`config.mk`:
```
export PLATFORM = ihp-sg13g2
export DESIGN_NAME = div_unit
export DESIGN_NICKNAME = d
export VERILOG_FILES = /design/src/rtl/div_unit_pkg.sv /design/src/rtl/div_iter_core.sv /design/src/rtl/div_unit.sv
export SDC_FILE = /design/constraint.sdc
export NUM_CORES = 1
export LEC_CHECK = 0
export ABC_AREA = 1
export BUFFER_PORTS_ARGS = -buffer_cell sg13g2_buf_2
export CAP_MARGIN = 20
export CELL_PAD_IN_SITES_DETAIL_PLACEMENT = 0
export CELL_PAD_IN_SITES_GLOBAL_PLACEMENT = 2
export CORE_MARGIN = 25
export CORE_UTILIZATION = 35
export DETAILED_ROUTE_END_ITERATION = 6
export PLACE_DENSITY = 0.9
export REMOVE_ABC_BUFFERS = 1
export SYNTH_ARGS = -nofsm -noshare
export SYNTH_HDL_FRONTEND = slang
export SYNTH_SLANG_ARGS = --single-unit
```
`constraint.sdc`:
```
create_clock -name clk -period 5.4 [get_ports clk]
set_input_delay 1.08 -clock clk [delete_from_list [all_inputs] [get_ports clk]]
set_output_delay 1.08 -clock clk [all_outputs]
set_load 0.01 [all_outputs]
```
`src/rtl/div_unit_pkg.sv`:
```
// rtl/div_unit_pkg.sv - shared types and constants for the serial RV32M divider
package div_unit_pkg;

  localparam int XLEN = 32;
  localparam int LATENCY_DIV_OP = XLEN + 1;

  typedef enum logic [1:0] {
    DIV_OP_DIV,
    DIV_OP_DIVU,
    DIV_OP_REM,
    DIV_OP_REMU
  } div_op_t;

  typedef struct packed {
    logic    instruction_valid;
    div_op_t div_control;
  } div_ctrl_t;

  typedef struct packed {
    div_ctrl_t         ctrl;
    logic [4:0]        rd;
    logic [XLEN-1:0]   rs1;
    logic [XLEN-1:0]   rs2;
  } dispatcher_div_inf_t;

  typedef struct packed {
    logic            wb_valid;
    logic [4:0]      wb_rd;
    logic [XLEN-1:0] wb_data;
  } div_wb_inf_t;

  function automatic logic op_is_signed(input div_op_t op);
    return (op == DIV_OP_DIV) || (op == DIV_OP_REM);
  endfunction

  function automatic logic op_is_rem(input div_op_t op);
    return (op == DIV_OP_REM) || (op == DIV_OP_REMU);
  endfunction

endpackage

```
`src/rtl/div_iter_core.sv`:
```
// rtl/div_iter_core.sv - unsigned restoring shift-subtract datapath, one quotient bit per cycle
module div_iter_core #(
  parameter int W = 32
) (
  input  logic         clk,
  input  logic         rst,
  input  logic         kill,
  input  logic         start,
  input  logic [W-1:0] dividend,
  input  logic [W-1:0] divisor,
  output logic [W-1:0] quo_next,
  output logic [W-1:0] rem_next,
  output logic         last
);

  localparam int CNT_W = $clog2(W);

  logic [W-1:0]     rem_q, rem_d;
  logic [W-1:0]     quo_q, quo_d;
  logic [W-1:0]     dsr_q, dsr_d;
  logic [CNT_W-1:0] cnt_q, cnt_d;
  logic             run_q, run_d;
  logic [W:0]       shifted;
  logic [W:0]       diff;
  logic             ge;

  always_comb begin
    // A borrow out of the W+1 bit subtract means the shifted remainder is below the divisor.
    shifted  = {rem_q, quo_q[W-1]};
    diff     = shifted - {1'b0, dsr_q};
    ge       = ~diff[W];
    rem_next = ge ? diff[W-1:0] : shifted[W-1:0];
    quo_next = {quo_q[W-2:0], ge};
    last     = run_q && (cnt_q == CNT_W'(W - 1));

    rem_d = rem_q;
    quo_d = quo_q;
    dsr_d = dsr_q;
    cnt_d = cnt_q;
    run_d = run_q;
    if (kill) begin
      run_d = 1'b0;
    end else if (start) begin
      rem_d = '0;
      quo_d = dividend;
      dsr_d = divisor;
      cnt_d = '0;
      run_d = 1'b1;
    end else if (run_q) begin
      rem_d = rem_next;
      quo_d = quo_next;
      cnt_d = cnt_q + CNT_W'(1);
      if (last) run_d = 1'b0;
    end
  end

  always_ff @(posedge clk) begin
    if (rst) begin
      rem_q <= '0;
      quo_q <= '0;
      dsr_q <= '0;
      cnt_q <= '0;
      run_q <= 1'b0;
    end else begin
      rem_q <= rem_d;
      quo_q <= quo_d;
      dsr_q <= dsr_d;
      cnt_q <= cnt_d;
      run_q <= run_d;
    end
  end

endmodule

```
`src/rtl/div_unit.sv`:
```
// rtl/div_unit.sv - DIV/DIVU/REM/REMU unit: accept, special cases, sign fix-up and write-back
module div_unit
  import div_unit_pkg::*;
#(
  parameter int DATA_WIDTH = XLEN
) (
  input  logic                  clk,
  input  logic                  rst,
  input  logic                  flush,
  input  dispatcher_div_inf_t   dispatcher_div_inf,
  output logic                  div_done,
  output logic                  div_busy,
  output logic                  wb_valid,
  output logic [4:0]            wb_rd,
  output logic [DATA_WIDTH-1:0] wb_data
);

  localparam logic [DATA_WIDTH-1:0] MIN_NEG = {1'b1, {(DATA_WIDTH - 1){1'b0}}};

  typedef enum logic [1:0] {
    S_IDLE,
    S_BUSY,
    S_DONE
  } state_t;

  state_t                state_q, state_d;
  logic [4:0]            rd_q, rd_d;
  div_op_t               op_q, op_d;
  logic                  sign_a_q, sign_a_d;
  logic                  sign_b_q, sign_b_d;
  logic                  done_q, done_d;
  logic                  valid_q, valid_d;
  logic                  busy_q, busy_d;
  logic [4:0]            wb_rd_q, wb_rd_d;
  logic [DATA_WIDTH-1:0] wb_data_q, wb_data_d;

  logic [DATA_WIDTH-1:0] rs1, rs2, abs_a, abs_b;
  logic [DATA_WIDTH-1:0] core_quo, core_rem, quo_fix, rem_fix;
  logic                  in_signed, in_sign_a, in_sign_b, div_zero, overflow;
  logic                  core_start, core_last;

  assign rs1       = dispatcher_div_inf.rs1;
  assign rs2       = dispatcher_div_inf.rs2;
  assign in_signed = op_is_signed(dispatcher_div_inf.ctrl.div_control);
  assign in_sign_a = rs1[DATA_WIDTH-1] & in_signed;
  assign in_sign_b = rs2[DATA_WIDTH-1] & in_signed;
  assign abs_a     = in_sign_a ? -rs1 : rs1;
  assign abs_b     = in_sign_b ? -rs2 : rs2;
  assign div_zero  = (rs2 == '0);
  assign overflow  = in_signed && (rs1 == MIN_NEG) && (rs2 == '1);
  assign quo_fix   = (sign_a_q ^ sign_b_q) ? -core_quo : core_quo;
  assign rem_fix   = sign_a_q ? -core_rem : core_rem;

  div_iter_core #(
    .W(DATA_WIDTH)
  ) u_core (
    .clk      (clk),
    .rst      (rst),
    .kill     (flush),
    .start    (core_start),
    .dividend (abs_a),
    .divisor  (abs_b),
    .quo_next (core_quo),
    .rem_next (core_rem),
    .last     (core_last)
  );

  always_comb begin
    state_d    = state_q;
    rd_d       = rd_q;
    op_d       = op_q;
    sign_a_d   = sign_a_q;
    sign_b_d   = sign_b_q;
    wb_rd_d    = wb_rd_q;
    wb_data_d  = wb_data_q;
    done_d     = 1'b0;
    core_start = 1'b0;
    if (flush) begin
      state_d = S_IDLE;
    end else begin
      case (state_q)
        S_IDLE: begin
          if (dispatcher_div_inf.ctrl.instruction_valid) begin
            rd_d     = dispatcher_div_inf.rd;
            op_d     = dispatcher_div_inf.ctrl.div_control;
            sign_a_d = in_sign_a;
            sign_b_d = in_sign_b;
            if (div_zero || overflow) begin
              // Divide-by-zero keeps the raw dividend as remainder; overflow yields MIN / 0.
              state_d   = S_DONE;
              done_d    = 1'b1;
              wb_rd_d   = dispatcher_div_inf.rd;
              if (op_is_rem(dispatcher_div_inf.ctrl.div_control))
                wb_data_d = div_zero ? rs1 : '0;
              else
                wb_data_d = div_zero ? '1 : MIN_NEG;
            end else begin
              state_d    = S_BUSY;
              core_start = 1'b1;
            end
          end
        end
        S_BUSY: begin
          if (core_last) begin
            state_d   = S_DONE;
            done_d    = 1'b1;
            wb_rd_d   = rd_q;
            wb_data_d = op_is_rem(op_q) ? rem_fix : quo_fix;
          end
        end
        default: state_d = S_IDLE;
      endcase
    end
    valid_d = done_d && (wb_rd_d != 5'd0);
    busy_d  = (state_d != S_IDLE);
  end

  always_ff @(posedge clk) begin
    if (rst) begin
      state_q   <= S_IDLE;
      rd_q      <= '0;
      op_q      <= DIV_OP_DIV;
      sign_a_q  <= 1'b0;
      sign_b_q  <= 1'b0;
      done_q    <= 1'b0;
      valid_q   <= 1'b0;
      busy_q    <= 1'b0;
      wb_rd_q   <= '0;
      wb_data_q <= '0;
    end else begin
      state_q   <= state_d;
      rd_q      <= rd_d;
      op_q      <= op_d;
      sign_a_q  <= sign_a_d;
      sign_b_q  <= sign_b_d;
      done_q    <= done_d;
      valid_q   <= valid_d;
      busy_q    <= busy_d;
      wb_rd_q   <= wb_rd_d;
      wb_data_q <= wb_data_d;
    end
  end

  // A flush landing in the DONE cycle must still cancel the already-registered pulse.
  assign div_done = done_q & ~flush;
  assign wb_valid = valid_q & ~flush;
  assign div_busy = busy_q;
  assign wb_rd    = wb_rd_q;
  assign wb_data  = wb_data_q;

endmodule

```
* Yosys cells after proc, flatten, opt, wreduce, memory -nomap -nowiden
Cells that the tools add are included.
Widths: inputs -> output; s select.
** Storage, ports and cells
- Logic and storage cells :: 100
- Output and inout bits :: 40
- Register bits after elaboration :: 153
- Input port bits :: 75
** Cells by class
- Add/subtract/negate cells :: 6
- Reductions and logical operators :: 20
- Multiplexer cells :: 41
- Bitwise operators :: 7
- Equal/unequal tests :: 11
** Operators with widths (number)
- $mux 32 :: 15
- $neg 32->32 :: 4
- $eq 32x32->1 const B :: 2
- $pmux 32 s2 :: 1
- $sub 33x32->33 :: 1
- $logic_not 32->1 :: 1
- $mux 31 :: 1
- $mux 5 :: 6
- $mux 1 :: 11
- $pmux 5 s2 :: 1
- $eq 2x2->1 const B :: 4
- $mux 2 :: 4
- $ne 2x2->1 const B :: 3
- $reduce_bool 2->1 :: 3
- $add 5x1->5 const B :: 1
- $eq 5x5->1 const B :: 1
- $reduce_and 5->1 :: 1
- $reduce_bool 5->1 :: 1
- $and 1x1->1 :: 4
- $logic_and 1x1->1 :: 4
- $logic_not 2->1 :: 2
- $logic_or 1x1->1 :: 4
- $pmux 2 s2 :: 1
- $reduce_and 2->1 :: 2
- 6 further kinds :: 7

* Logic depth before layout (Yosys ltp)
Gate-level depths: netlist of run 1.
- Word-level depth :: 11
- Mapped depth :: 48
- Depth with buffers taken out :: 47

* By module
Synthesis of run 1 repeated with hierarchy kept, for this count alone.
** Unflattened totals
- Cells, all modules :: 1787
- Area, all modules :: 21838.6 um2
** By module, submodules not included
- div_iter_core :: times used 1, area an instance 11653.2 um2, cells an instance 879, sequential area each 4996.9 um2
- div_unit :: times used 1, area an instance 10185.4 um2, cells an instance 908, sequential area each 2400.5 um2

* Worst setup path before layout of run 1
Ideal clock, no wire load.
- Kind :: input to register
- Start point :: in dispatcher_div_inf[2] (netlist name)
- End point :: reg valid_q
- Library setup time :: 0.122 ns
- Arrival :: 4.317 ns
- Data required time :: 5.278 ns
- Setup slack :: 0.962 ns
- Stages :: 41
- Cells stage by stage :: inv_1 > nand3_1 > or2_1 > nor3_1 > nand3_1 > or2_1 > nor2_1 > inv_1 > nor3_1 > nand2_1 > nor2_1 > inv_1 > nor2_1 > inv_1 > nor3_1 > nand2_1 > nor2_1 > inv_1 > (+5 left out) > inv_1 > nor2_1 > inv_1 > nor3_1 > nand2_1 > nor2_1 > nand2_1 > nor2_1 > nand2_1 > nand2_1 > nand2_1 > buf_1 > o21ai_1 > a21o_1 > o21ai_1 > nand2b_1 > nor4_1 > nor2b_1
** Between the ends
- Longest elaborated chain between the ends :: 9
- Elaborated cells on any way between the ends :: 14
** Ends and longest elaborated chain
- from (decl) :: line div_unit.sv:10 : input dispatcher_div_inf_t dispatcher_div_inf,
- $eq 32x32->1 :: line div_unit.sv:50 : assign overflow = in_signed && (rs1 == MIN_NEG) && (rs2 == '1);
- $logic_and 1x1->1 :: line div_unit.sv:50
- $logic_or 1x1->1 * :: line div_unit.sv:88 : if (div_zero || overflow) begin
- $mux 5 :: line div_unit.sv:88
- $mux 5 :: line div_unit.sv:83 : if (dispatcher_div_inf.ctrl.instruction_valid) begin
- $pmux 5 s2 :: line div_unit.sv:81 : case (state_q)
- $mux 5 :: line div_unit.sv:78 : if (flush) begin
- $reduce_bool 5->1 :: line div_unit.sv:114 : valid_d = done_d && (wb_rd_d != 5'd0);
- $logic_and 1x1->1 * :: line div_unit.sv:114
- to (signal assigned) :: line div_unit.sv:137 : valid_q <= valid_d;
- to (decl) :: line div_unit.sv:32 : logic valid_q, valid_d;
Mark *: on every way between the ends. The rest lies on a longest branch, timed or not.
A chain may end at the register's enable or synchronous reset.

* Worst setup path after layout of run 1
- Start point :: in dispatcher_div_inf[32] (netlist name)
- End point :: reg valid_q
** Between the ends
- Longest elaborated chain between the ends :: 10
- Elaborated cells on any way between the ends :: 14
** Ends and longest elaborated chain (line)
- $eq 32x32->1 * :: div_unit.sv:50
- $logic_and 1x1->1 * (2 in series) :: div_unit.sv:50
- $logic_or 1x1->1 * :: div_unit.sv:88
- $mux 5 :: div_unit.sv:88
- $mux 5 :: div_unit.sv:83
- $pmux 5 s2 :: div_unit.sv:81
- $mux 5 :: div_unit.sv:78
- $reduce_bool 5->1 :: div_unit.sv:114
- $logic_and 1x1->1 * :: div_unit.sv:114
Marked as above.

==> flow_metrics.py, run 1 <==
metrics = {
    "logic_synthesis": {
        "ys_seq_area_frac": 0.353,
        "synth_top_area_frac": 0.353,
        "ys.flop_type": "dfrbpq_1",
        "ys_warn_count": 1,
        "yosysUniqueCellTypes": 32,
        "yosysMostFrequentCell": "nor2_1",
        "synthTopCellsByCount": "244 x nor2_1, 230 x inv_1, 212 x a21oi_1, 208 x nand2_1, 197 x o21ai_1",
        "synth_comb_area_leader": "simple AND/OR/NAND/NOR gates",
        "synth_seq_cells": 151,
        "synthMuxAreaShare": 0,
        "synth_compound_gate_area_share": 0.215,
        "synth_top_cell_by_area": "dfrbpq_1",
        "syn_avg_cell_area_um2": 12.0,
        "synth.area.top_cells": "dfrbpq_1 35%, a21oi_1 9.2%, o21ai_1 8.5%",
        "synthCells": 1744,
        "synth_xor_area_frac": 0.0706,
        "synth_area_um2": 21000,
        "yosys.area_share.simple": 0.266,
    },
    "floorplanning": {
        "io_pins": 115,
        "die_area_um2": 86900,
        "tap_cells": 0,
        "die_w_um": 295,
        "die_h_um": 295,
        "start_util": 0.355,
        "coreArea_um2": 59100,
        "rows": 64,
    },
    "min_path": {
        "hp-class": "register to register",
        "hp-start": "rd_q[4]",
    },
    "critical_path": {
        "r2r-start": "u_core.dsr_q[0]",
        "crit_type": "primary input to register",
        "cp_data_required_time_ns": 5.65,
        "slowest_stage": "nor3_1",
        "setup.worst_path.end_class": "register",
        "crit_path_frequent_cell": "inv_1",
        "worst_setup_path_start_kind": "primary input",
        "crit_path_max_fanout": 8,
        "max_stage_delay_ns": 0.19,
        "arrival_ns": 5.12,
        "crit_start": "dispatcher_div_inf[32]",
    },
    "global_routing": {
        "antenna_found_initial": 0,
        "groute.usage.overall": 0.0829,
        "grt_max_degree": 17,
        "grt_pass1_vias": 12400,
        "grt_overflow": 0,
        "grt_pass1_wl_mm": 83.8,
    },
    "sta": {
        "fmax_mhz": 206,
        "period_share": 0.901,
        "finClkSkew_ns": 0.0161,
        "rsz0062_at_grt": "true",
        "slew_headroom": 0.826,
        "setup_viol": 0,
        "report.final.slew_viol_count": 0,
        "worst_pin_slew_ns": 0.436,
        "min_period_ns": 4.86,
        "hold_viol_final": 0,
        "drv_fanout": 1,
        "worst_slack_ns": 0.536,
        "setup_tns_ns": 0,
    },
    "power": {
        "power.switching_w": 0.000690,
        "leakagePower_nw": 2180,
        "pwr-share-seq": 0.481,
        "intPower_w": 0.00258,
        "p_sw_frac": 0.211,
        "p_clk_frac": 0.399,
        "p_per_area_nw_per_um2": 129,
        "pwr-share-comb": 0.120,
        "peakVddDrop_v": 0.00870,
    },
    "placed_design": {
        "post_dp_cell_area_um2": 23600,
        "place_ws_ns": 0.0104,
        "port_buffers": 114,
        "gp_congestion": 0.518,
        "hpwl_mm": 44.7,
    },
    "finish": {
        "fin_area_um2": 25300,
        "syn_to_final_growth_pct": 20.7,
        "drive_above_1_share": 0.113,
        "fin_nets": 2190,
        "fill_cells": 3923,
        "antenna_cells": 0,
    },
    "clock_tree": {
        "cts_tree": "built",
        "clock_path_buffers": 3,
        "clock_sinks": 151,
        "cts_max_level": 5,
        "clk_pin_slew_ns": 0.03,
        "cts_hold_buf": 0,
        "cts-root-buf": "buf_8",
        "numCtsBuffers": 49,
        "clock_latency_ns": 0.38,
    },
    "flow_run": {
        "drv_cap": 0,
    },
    "routing": {
        "routed_wl_mm": 54.4,
        "postRouteAntennaNets": 0,
        "vias": 12000,
        "avgRoutedWirePerCell_um": 25.7,
        "drc": 0,
        "initialDrtViolationCount": 597,
        "vias_per_cell": 5.66,
        "dr.pass1.iters": 5,
    },
    "status": {
        "status": "finished with violations",
        "violations": "max-fanout violations",
    },
}
-- routing by layer --
layer / share of wire / track usage / wire length [um] / vias to the layer above
Metal1: - / - / - / 6420
Metal5: 0.00061 / 0 / 33 / -
Metal4: 0.017 / 0.000150 / 910 / 3
Metal3: 0.46 / 0.141 / 25300 / 143
Metal2: 0.52 / 0.196 / 28200 / 5454
-- area by class of cell --
class,count,area [um2],area share
clock inverter,9,49.0,0.00194
multi-input combinational,1264,11600,0.458
tie,151,1100,0.0433
inverter,233,1280,0.0505
timing repair buffer,265,2380,0.0941
clock buffer,49,1500,0.0594
sequential,151,7400,0.292
-- kinds of logic (layout without fill, tap and decap cells) --
kind of cell              Yosys count  count (layout)
AOI/OAI and AO/OA                 477             477
xor gates and xnor gates          102             102
buffers and inverters             328             556
DFF                               151             151
other                               1             151
and+or+nand+nor                   685             685
-- power by group through the flow --
stage / Clock, W / Sequential [W] / Combinational, W
2_1_floorplan: 0 / 0.00159 / 0.000240
3_3_place_gp: 0 / 0.00159 / 0.000373
3_5_place_dp: 0 / 0.00159 / 0.000376
4_1_cts: 0.00132 / 0.00158 / 0.000377
5_1_grt: 0.00138 / 0.00158 / 0.000441
6_report: 0.00131 / 0.00158 / 0.000393
-- registers in the layout, indices dropped and copies added, names as in the netlist --
signal and count:
u_core.cnt_q 5, done_q 1, u_core.dsr_q 32, valid_q 1, state_q 1, wb_rd 5
sign_a_q 1, u_core.rem_q 32, div_busy 1, u_core.quo_q 32, sign_b_q 1, op_q 1
u_core.run_q 1, rd_q 5, wb_data 32
-- placed cells by master (no fill, tap or decap), drive strengths merged --
cell type    n
xor2        15
nand2      229
nor2b       17
xnor2       87
tiehi      151
nand3       77
nor2       248
and2        10
a221oi       2
o21ai      197
nor4        10
inv        242
and3         7
or2          2
a21o        21
nand2b      24
dfrbpq     151
nand4       16
nor3        35
buf        314
nand3b      10
a22oi       43
a21oi      214
-- repair_timing --
action,CTS,global route
setup buffers,0,8
resized for setup,0,11
setup endpoints to repair,0,102
-- path summary, 6_finish.rpt --
check / slack [ns] / cells after the start / to
hold reg to reg: 0.29 / 2 / rd_q[4]
hold / removal: 0.29 / 2 / rd_q[4]
setup / recovery: 0.54 / 40 / valid_q
setup reg to reg: 0.55 / 44 / wb_data[26]
-- critical path, delay by kind of cell --
family	cells	cell delay (ns)
and+or+nand+nor	26	2.94
buffers and inverters	11	0.83
AOI/OAI and AO/OA	3	0.28
-- per-stage QoR --
| stage | std cells | utilization | power (W) | hold WS (ns) |
|---|---|---|---|---|
| floorplan | 1799 | - | 0.00183 | 0.268 |
| global placement | 2056 | 0.399 | 0.00196 | 0.278 |
| detailed placement | 2056 | 0.399 | 0.00196 | 0.282 |
| CTS | 2114 | 0.425 | 0.00328 | 0.290 |
| global route | 2122 | 0.428 | 0.00340 | 0.305 |
| finish | 2122 | 0.428 | 0.00328 | 0.287 |
Power figures use the tool's default switching activity.
==> run 2: changes to the inputs <==
--- a/config.mk
+++ b/config.mk
@@ -14,7 +14,6 @@
 export CORE_UTILIZATION = 35
 export DETAILED_ROUTE_END_ITERATION = 6
 export PLACE_DENSITY = 0.9
-export REMOVE_ABC_BUFFERS = 1
 export SYNTH_ARGS = -nofsm -noshare
 export SYNTH_HDL_FRONTEND = slang
 export SYNTH_SLANG_ARGS = --single-unit
==> run 2 against run 1 <==
  * The flow still finishes with violations (max-fanout violations)
  * Critical path depth fell by 2
  * Total power fell by 0.26%
  * Wire length rose by 0.15%
  * Worst setup slack got worse by 0.25 ns
  * Core utilization fell by 0.37 points
  * Via count fell by 0.31%
  * Sequential power barely moved
  * Sequential share of layout area rose by 0.25 points
  * Critical path type unchanged
  * Highest routed layer unchanged
==> flow_metrics.py, run 2 (same netlist as run 1, synthesis figures left out) <==
metrics = {
    "status": {
        "status": "finished with violations",
        "violations": "max-fanout violations",
    },
    "routing": {
        "avgRoutedWirePerCell_um": 25.9,
        "initialDrtViolationCount": 681,
        "vias_per_cell": 5.68,
        "vias": 12000,
        "routed_wl_mm": 54.5,
        "dr.pass1.iters": 5,
        "wl_metal3_mm": 24.0,
        "wirelength_metal2_mm": 28.8,
        "drc": 0,
        "postRouteAntennaNets": 0,
        "wl_metal4_mm": 1.76,
    },
    "floorplanning": {
        "tap_cells": 0,
        "die_w_um": 295,
        "die_area_um2": 86900,
        "io_pins": 115,
        "die_h_um": 295,
        "rows": 64,
        "start_util": 0.355,
        "coreArea_um2": 59100,
    },
    "finish": {
        "finish.utilization": 0.424,
        "stdcell_count": 2108,
        "drive_above_1_share": 0.110,
        "layout_common_cells": "242 x nor2_1, 238 x inv_1, 211 x a21oi_1",
        "fin_nets": 2176,
        "final_common_cell": "nor2_1",
        "antenna_cells": 0,
        "syn_to_final_growth_pct": 19.6,
    },
    "power": {
        "intPower_w": 0.00257,
        "leakagePower_nw": 2200,
        "pwr-share-seq": 0.482,
        "p_per_area_nw_per_um2": 130,
        "pwr-share-comb": 0.116,
        "power.switching_w": 0.000692,
        "p_sw_frac": 0.212,
        "p_clk_frac": 0.402,
        "peakVddDrop_v": 0.00236,
    },
    "critical_path": {
        "rrSetupSlack_ns": 0.57,
        "crit_type": "primary input to register",
        "max_stage_delay_ns": 0.25,
        "regToRegEndpoint": "wb_data[29]",
        "slowest_stage": "nand3_1",
        "r2r_cells": 41,
        "arrival_ns": 5.37,
        "setup.worst_path.end_class": "register",
        "crit_path_max_fanout": 6,
        "cp_data_required_time_ns": 5.65,
        "crit_path_frequent_cell": "inv_1",
        "worst_setup_path_start_kind": "primary input",
        "r2r-start": "u_core.quo_q[31]",
    },
    "min_path": {
        "hp-class": "register to register",
        "hold_end": "rd_q[4]",
        "hp-start": "rd_q[4]",
        "hold_path_depth": 2,
    },
    "sta": {
        "slew_headroom": 0.832,
        "rsz0062_at_grt": "false",
        "setup_viol": 0,
        "drv_fanout": 1,
        "hold_viol_final": 0,
        "period_share": 0.947,
        "report.final.slew_viol_count": 0,
        "worst_pin_slew_ns": 0.422,
        "fmax_mhz": 195,
        "min_period_ns": 5.12,
        "finClkSkew_ns": 0.00935,
    },
    "placed_design": {
        "place_inst": 2047,
        "port_buffers": 114,
        "gp_congestion": 0.515,
        "hpwl_mm": 44.7,
    },
    "global_routing": {
        "grt_pass1_vias": 12200,
        "busiest_layer": "Metal2",
        "metal3_usage": 0.132,
        "grt_pass1_wl_mm": 82.5,
        "grt_use_metal4": 0.00274,
        "grt_max_degree": 17,
        "antenna_found_initial": 0,
        "groute.usage.overall": 0.0823,
        "grt_overflow": 0,
        "grtUsagemetal2": 0.201,
    },
    "clock_tree": {
        "cts_max_level": 5,
        "cts_hold_buf": 0,
        "clk_pin_slew_ns": 0.03,
        "cts_tree": "built",
        "numCtsBuffers": 49,
        "clock_path_buffers": 3,
        "clock_sinks": 151,
        "cts-root-buf": "buf_8",
        "clock_latency_ns": 0.38,
    },
    "flow_run": {
        "drv_cap": 0,
    },
}
==> run 2: changes by cell type in the layout (fill, tap and decap cells not counted), moves of 2 or more <==
cell	change
buf_8	-5
nor3_2	+2
nor3_1	-2
buf_4	-8
==> run 2: power by group through the flow <==
stage / Combinational, W / Sequential (W) / Clock (W)
floorplan: 0.000258 / 0.00158 / 0
global placement: 0.000367 / 0.00159 / 0
detailed placement: 0.000370 / 0.00159 / 0
CTS: 0.000372 / 0.00158 / 0.00133
global route: 0.000425 / 0.00158 / 0.00139
finish: 0.000378 / 0.00158 / 0.00131
==> run 2: layout make-up <==
class | instances | area [um2]
Tie cell | 151 | 1100
Inverter | 233 | 1280
Timing Repair Buffer | 251 | 2140
Multi-Input combinational cell | 1264 | 11600
Clock inverter | 9 | 49.0
Clock buffer | 49 | 1500
Fill cell | 3903 | 34000
Sequential cell | 151 | 7400
==> run 2: timing repair <==
item | in CTS | in global routing
endpoints found under the setup margin | 0 | 136
setup buffers | 0 | 3
gates resized for setup | 0 | 15
==> run 2: critical path: cells and delay by family <==
kind	cells	cell delay, ns
AOI/OAI and AO/OA	3	0.35
and+or+nand+nor	25	3.21
buffers and inverters	10	0.71
==> run 2: worst max path at each step <==
stage | start | endpoint | slack, ns
after global routing | u_core.quo_q[31] | wb_data[29] | 0.0008
after detailed placement | dispatcher_div_inf[2] | wb_data[23] | -0.10
final | dispatcher_div_inf[34] | valid_q | 0.28
after floorplan | dispatcher_div_inf[2] | valid_q | 0.96
after CTS | u_core.quo_q[31] | wb_data[30] | 0.26
after global placement | dispatcher_div_inf[2] | wb_data[23] | -0.05
==> run 2: through the flow <==
step | setup TNS (ns) | total power (W) | setup WS, ns | hold WS [ns] | area [um2]
floorplan | 0 | 0.00184 | 0.962 | 0.266 | 22100
global placement | -0.353 | 0.00196 | -0.0487 | 0.285 | 23400
detailed placement | -1.96 | 0.00196 | -0.103 | 0.287 | 23400
CTS | 0 | 0.00328 | 0.260 | 0.295 | 25000
global route | 0 | 0.00339 | 0.000767 | 0.309 | 25100
finish | 0 | 0.00327 | 0.284 | 0.293 | 25100
==> run 2: metal layers <==
metal   share of wire  vias up
Metal5        0.00017        -
Metal2           0.53     5392
Metal4          0.032        2
Metal3           0.44      196
Metal1              -     6393
==> run 3: changes to the inputs <==
--- a/config.mk
+++ b/config.mk
@@ -5,15 +5,16 @@
 export SDC_FILE = /design/constraint.sdc
 export NUM_CORES = 1
 export LEC_CHECK = 0
-export ABC_AREA = 1
 export BUFFER_PORTS_ARGS = -buffer_cell sg13g2_buf_2
 export CAP_MARGIN = 20
 export CELL_PAD_IN_SITES_DETAIL_PLACEMENT = 0
 export CELL_PAD_IN_SITES_GLOBAL_PLACEMENT = 2
+export CORE_ASPECT_RATIO = 0.7
 export CORE_MARGIN = 25
 export CORE_UTILIZATION = 35
 export DETAILED_ROUTE_END_ITERATION = 6
-export PLACE_DENSITY = 0.9
+export PLACE_DENSITY = 0.88
 export SYNTH_ARGS = -nofsm -noshare
 export SYNTH_HDL_FRONTEND = slang
 export SYNTH_SLANG_ARGS = --single-unit
+export TNS_END_PERCENT = 5
==> run 3 against run 2 <==
  * The run still ends with max-fanout violations unresolved
  * Final cell count is 3.7% higher
  * Count of clock-buffer cells in the layout stayed put
  * Non-clock buffer count is 1 lower
  * Global-route usage is 0.50 points lower
  * Via count is 10% higher
  * Synthesized cell count is 14% higher
  * Area after synthesis is 17% higher
  * Core utilization is 2.4 points lower
  * Register-to-register slack better by 0.40 ns
  * Clock skew is 0.0016 ns lower
  * Hold slack better by 0.0035 ns
  * Cell area is 11% higher
  * Critical endpoint is now wb_data[27]
  * Largest power group is now the clock network
==> flow_metrics.py, run 3 <==
metrics = {
    "status": {
        "violations": "max-fanout violations",
        "status": "finished with violations",
    },
    "clock_tree": {
        "cts_resized": 0,
        "clock_path_buffers": 3,
        "clk_pin_slew_ns": 0.02,
        "cts_max_level": 5,
        "cts-root-buf": "buf_16",
        "cts_tree": "built",
        "cts_hold_buf": 0,
        "post_cts.repair.setup_buffers": 0,
        "numCtsBuffers": 49,
        "clock_sinks": 151,
        "clock_latency_ns": 0.30,
    },
    "global_routing": {
        "groute.usage.overall": 0.0773,
        "grt_overflow": 0,
        "grt_max_degree": 17,
        "antenna_found_initial": 0,
        "grt_pass1_wl_mm": 90.7,
        "grt_pass1_vias": 13500,
    },
    "placed_design": {
        "gp_congestion": 0.477,
        "hpwl_mm": 47.8,
        "place_ws_ns": 0.845,
        "port_buffers": 114,
    },
    "power": {
        "intPower_w": 0.00308,
        "pwr-share-comb": 0.136,
        "leakagePower_nw": 2710,
        "power.switching_w": 0.000871,
        "p_per_area_nw_per_um2": 142,
        "p_sw_frac": 0.220,
        "pwr-share-seq": 0.403,
        "p_clk_frac": 0.461,
        "peakVddDrop_v": 0.0120,
    },
    "logic_synthesis": {
        "synth_xor_area_frac": 0.109,
        "ys_seq_area_frac": 0.301,
        "ys_warn_count": 1,
        "synth_seq_cells": 151,
        "synth_top_cell_by_area": "dfrbpq_1",
        "syn_avg_cell_area_um2": 12.3,
        "ys.flop_type": "dfrbpq_1",
        "synth_top_area_frac": 0.301,
        "synth_comb_area_leader": "simple AND/OR/NAND/NOR gates",
        "synthCells": 1993,
        "synth.area.top_cells": "dfrbpq_1 30%, nor2_1 8.1%, xnor2_1 6.8%",
        "synth_area_um2": 24600,
        "synth_compound_gate_area_share": 0.165,
        "yosysUniqueCellTypes": 37,
        "synthMuxAreaShare": 0.00664,
        "yosysMostFrequentCell": "nor2_1",
        "synthTopCellsByCount": "275 x nor2_1, 214 x nand2_1, 203 x buf_1, 179 x a21oi_1, 154 x o21ai_1",
        "yosys.area_share.simple": 0.311,
    },
    "routing": {
        "avgRoutedWirePerCell_um": 27.0,
        "wl_metal4_mm": 1.26,
        "dr.pass1.iters": 4,
        "wl_metal3_mm": 27.6,
        "vias_per_cell": 6.04,
        "vias": 13200,
        "wirelength_metal2_mm": 30.1,
        "routed_wl_mm": 58.9,
        "drc": 0,
        "postRouteAntennaNets": 0,
        "initialDrtViolationCount": 855,
    },
    "finish": {
        "layout_common_cells": "275 x nor2_1, 214 x nand2_1, 179 x a21oi_1",
        "drive_above_1_share": 0.0851,
        "final_common_cell": "nor2_1",
        "finish.utilization": 0.401,
        "antenna_cells": 0,
        "fin_nets": 2253,
        "multi_input_area_um2": 14600,
        "regArea_um2": 7400,
        "syn_to_final_growth_pct": 13.0,
        "fill_cells": 4491,
    },
    "sta": {
        "fmax_mhz": 226,
        "setup_viol": 0,
        "report.final.slew_viol_count": 0,
        "worst_pin_slew_ns": 0.564,
        "min_period_ns": 4.43,
        "setup_tns_ns": 0,
        "worst_slack_ns": 0.973,
        "slew_headroom": 0.775,
        "finClkSkew_ns": 0.00777,
        "rsz0062_at_grt": "false",
        "hold_viol_final": 0,
        "period_share": 0.820,
        "drv_fanout": 1,
    },
    "critical_path": {
        "cp_top_family": "simple AND/OR/NAND/NOR gates",
        "cp_data_required_time_ns": 5.56,
        "path_cells": "buf_1, nor2b_1, a21oi_1, a21oi_1, a21oi_1, or3_1, a221oi_1, xnor2_1, buf_1, buf_1, and2_1, a21oi_1, a221oi_1, nand4_1, nor4_2, o21ai_1, nor2_2, mux2_1, nor4_1, a221oi_1",
        "crit_type": "register to register",
        "worst_setup_path_start_kind": "register",
        "crit_path_max_fanout": 7,
        "max_stage_delay_ns": 0.47,
        "slowest_stage": "a221oi_1",
        "setup.worst_path.end_class": "register",
        "arrival_ns": 4.59,
        "crit_path_frequent_cell": "a21oi_1",
        "cp_num_buf_inv": 3,
    },
    "floorplanning": {
        "die_area_um2": 99700,
        "coreArea_um2": 69400,
        "tap_cells": 0,
        "rows": 58,
        "die_h_um": 272,
        "io_pins": 115,
        "start_util": 0.355,
        "die_w_um": 367,
    },
    "min_path": {
        "hp-class": "register to register",
    },
    "flow_run": {
        "drv_cap": 0,
    },
}
-- run 3: cell types whose count changed after synthesis, moves of 43 or more --
cell      change
nor3_1       +44
buf_1       +113
o21ai_1      -43
xor2_1       +54
inv_1       -149
nand2b_1     +45
-- run 3: cell type report --
cell class                      instances  share of cell area
Multi-Input combinational cell       1494               0.524
Sequential cell                       151               0.266
Clock buffer                           49              0.0800
Timing Repair Buffer                  250              0.0728
Tie cell                              151              0.0394
Inverter                               81              0.0159
Clock inverter                          9             0.00176
-- run 3: path summary, 6_finish.rpt --
kind	from	to	slack, ns	depth (start not counted)
min	rd_q[0]	rd_q[0]	0.30	2
min reg2reg	rd_q[0]	rd_q[0]	0.30	2
max reg2reg	u_core.dsr_q[21]	wb_data[27]	0.97	20
max	u_core.dsr_q[21]	wb_data[27]	0.97	20
-- run 3: worst reg2reg max path, stage by stage, from the launching register on --
cell      delay (ns)
dfrbpq_1        0.21
buf_1           0.19
nor2b_1         0.22
a21oi_1         0.14
a21oi_1         0.12
a21oi_1         0.11
or3_1           0.20
a221oi_1        0.47
xnor2_1         0.38
buf_1           0.23
buf_1           0.19
and2_1          0.13
a21oi_1         0.05
a221oi_1        0.16
nand4_1         0.38
nor4_2          0.32
o21ai_1         0.23
nor2_2          0.13
mux2_1          0.18
nor4_1          0.17
a221oi_1        0.11
-- run 3: power groups by stage --
| stage | sequential (W) | combinational [W] | clock, W |
|---|---|---|---|
| after floorplan | 0.00158 | 0.000441 | 0 |
| after global placement | 0.00160 | 0.000520 | 0 |
| after detailed placement | 0.00161 | 0.000526 | 0 |
| after CTS | 0.00159 | 0.000530 | 0.00184 |
| after global routing | 0.00160 | 0.000592 | 0.00189 |
| final | 0.00159 | 0.000536 | 0.00183 |
-- run 3: logic make-up after synthesis --
kind of cell / count (synthesis)
AO/OA/AOI/OAI: 412
XOR/XNOR: 185
buffers and inverters: 347
flip-flops: 151
multiplexers: 9
other: 1
AND/OR/NAND/NOR: 888
-- run 3: stage by stage --
stage          instances  hold slack (ns)  cell area, um2  power (W)
6_report            2185            0.297           27800    0.00396
5_1_grt             2185            0.321           27800    0.00409
4_1_cts             2185            0.299           27800    0.00396
3_5_place_dp        2127            0.294           25500    0.00213
3_3_place_gp        2127            0.289           25500    0.00212
2_1_floorplan       2143            0.278           25700    0.00202
-- run 3: per-layer routing --
layer	track usage	share of wire
Metal2	0.178	0.51
Metal4	0.000556	0.021
Metal3	0.134	0.47
Metal5	0	0
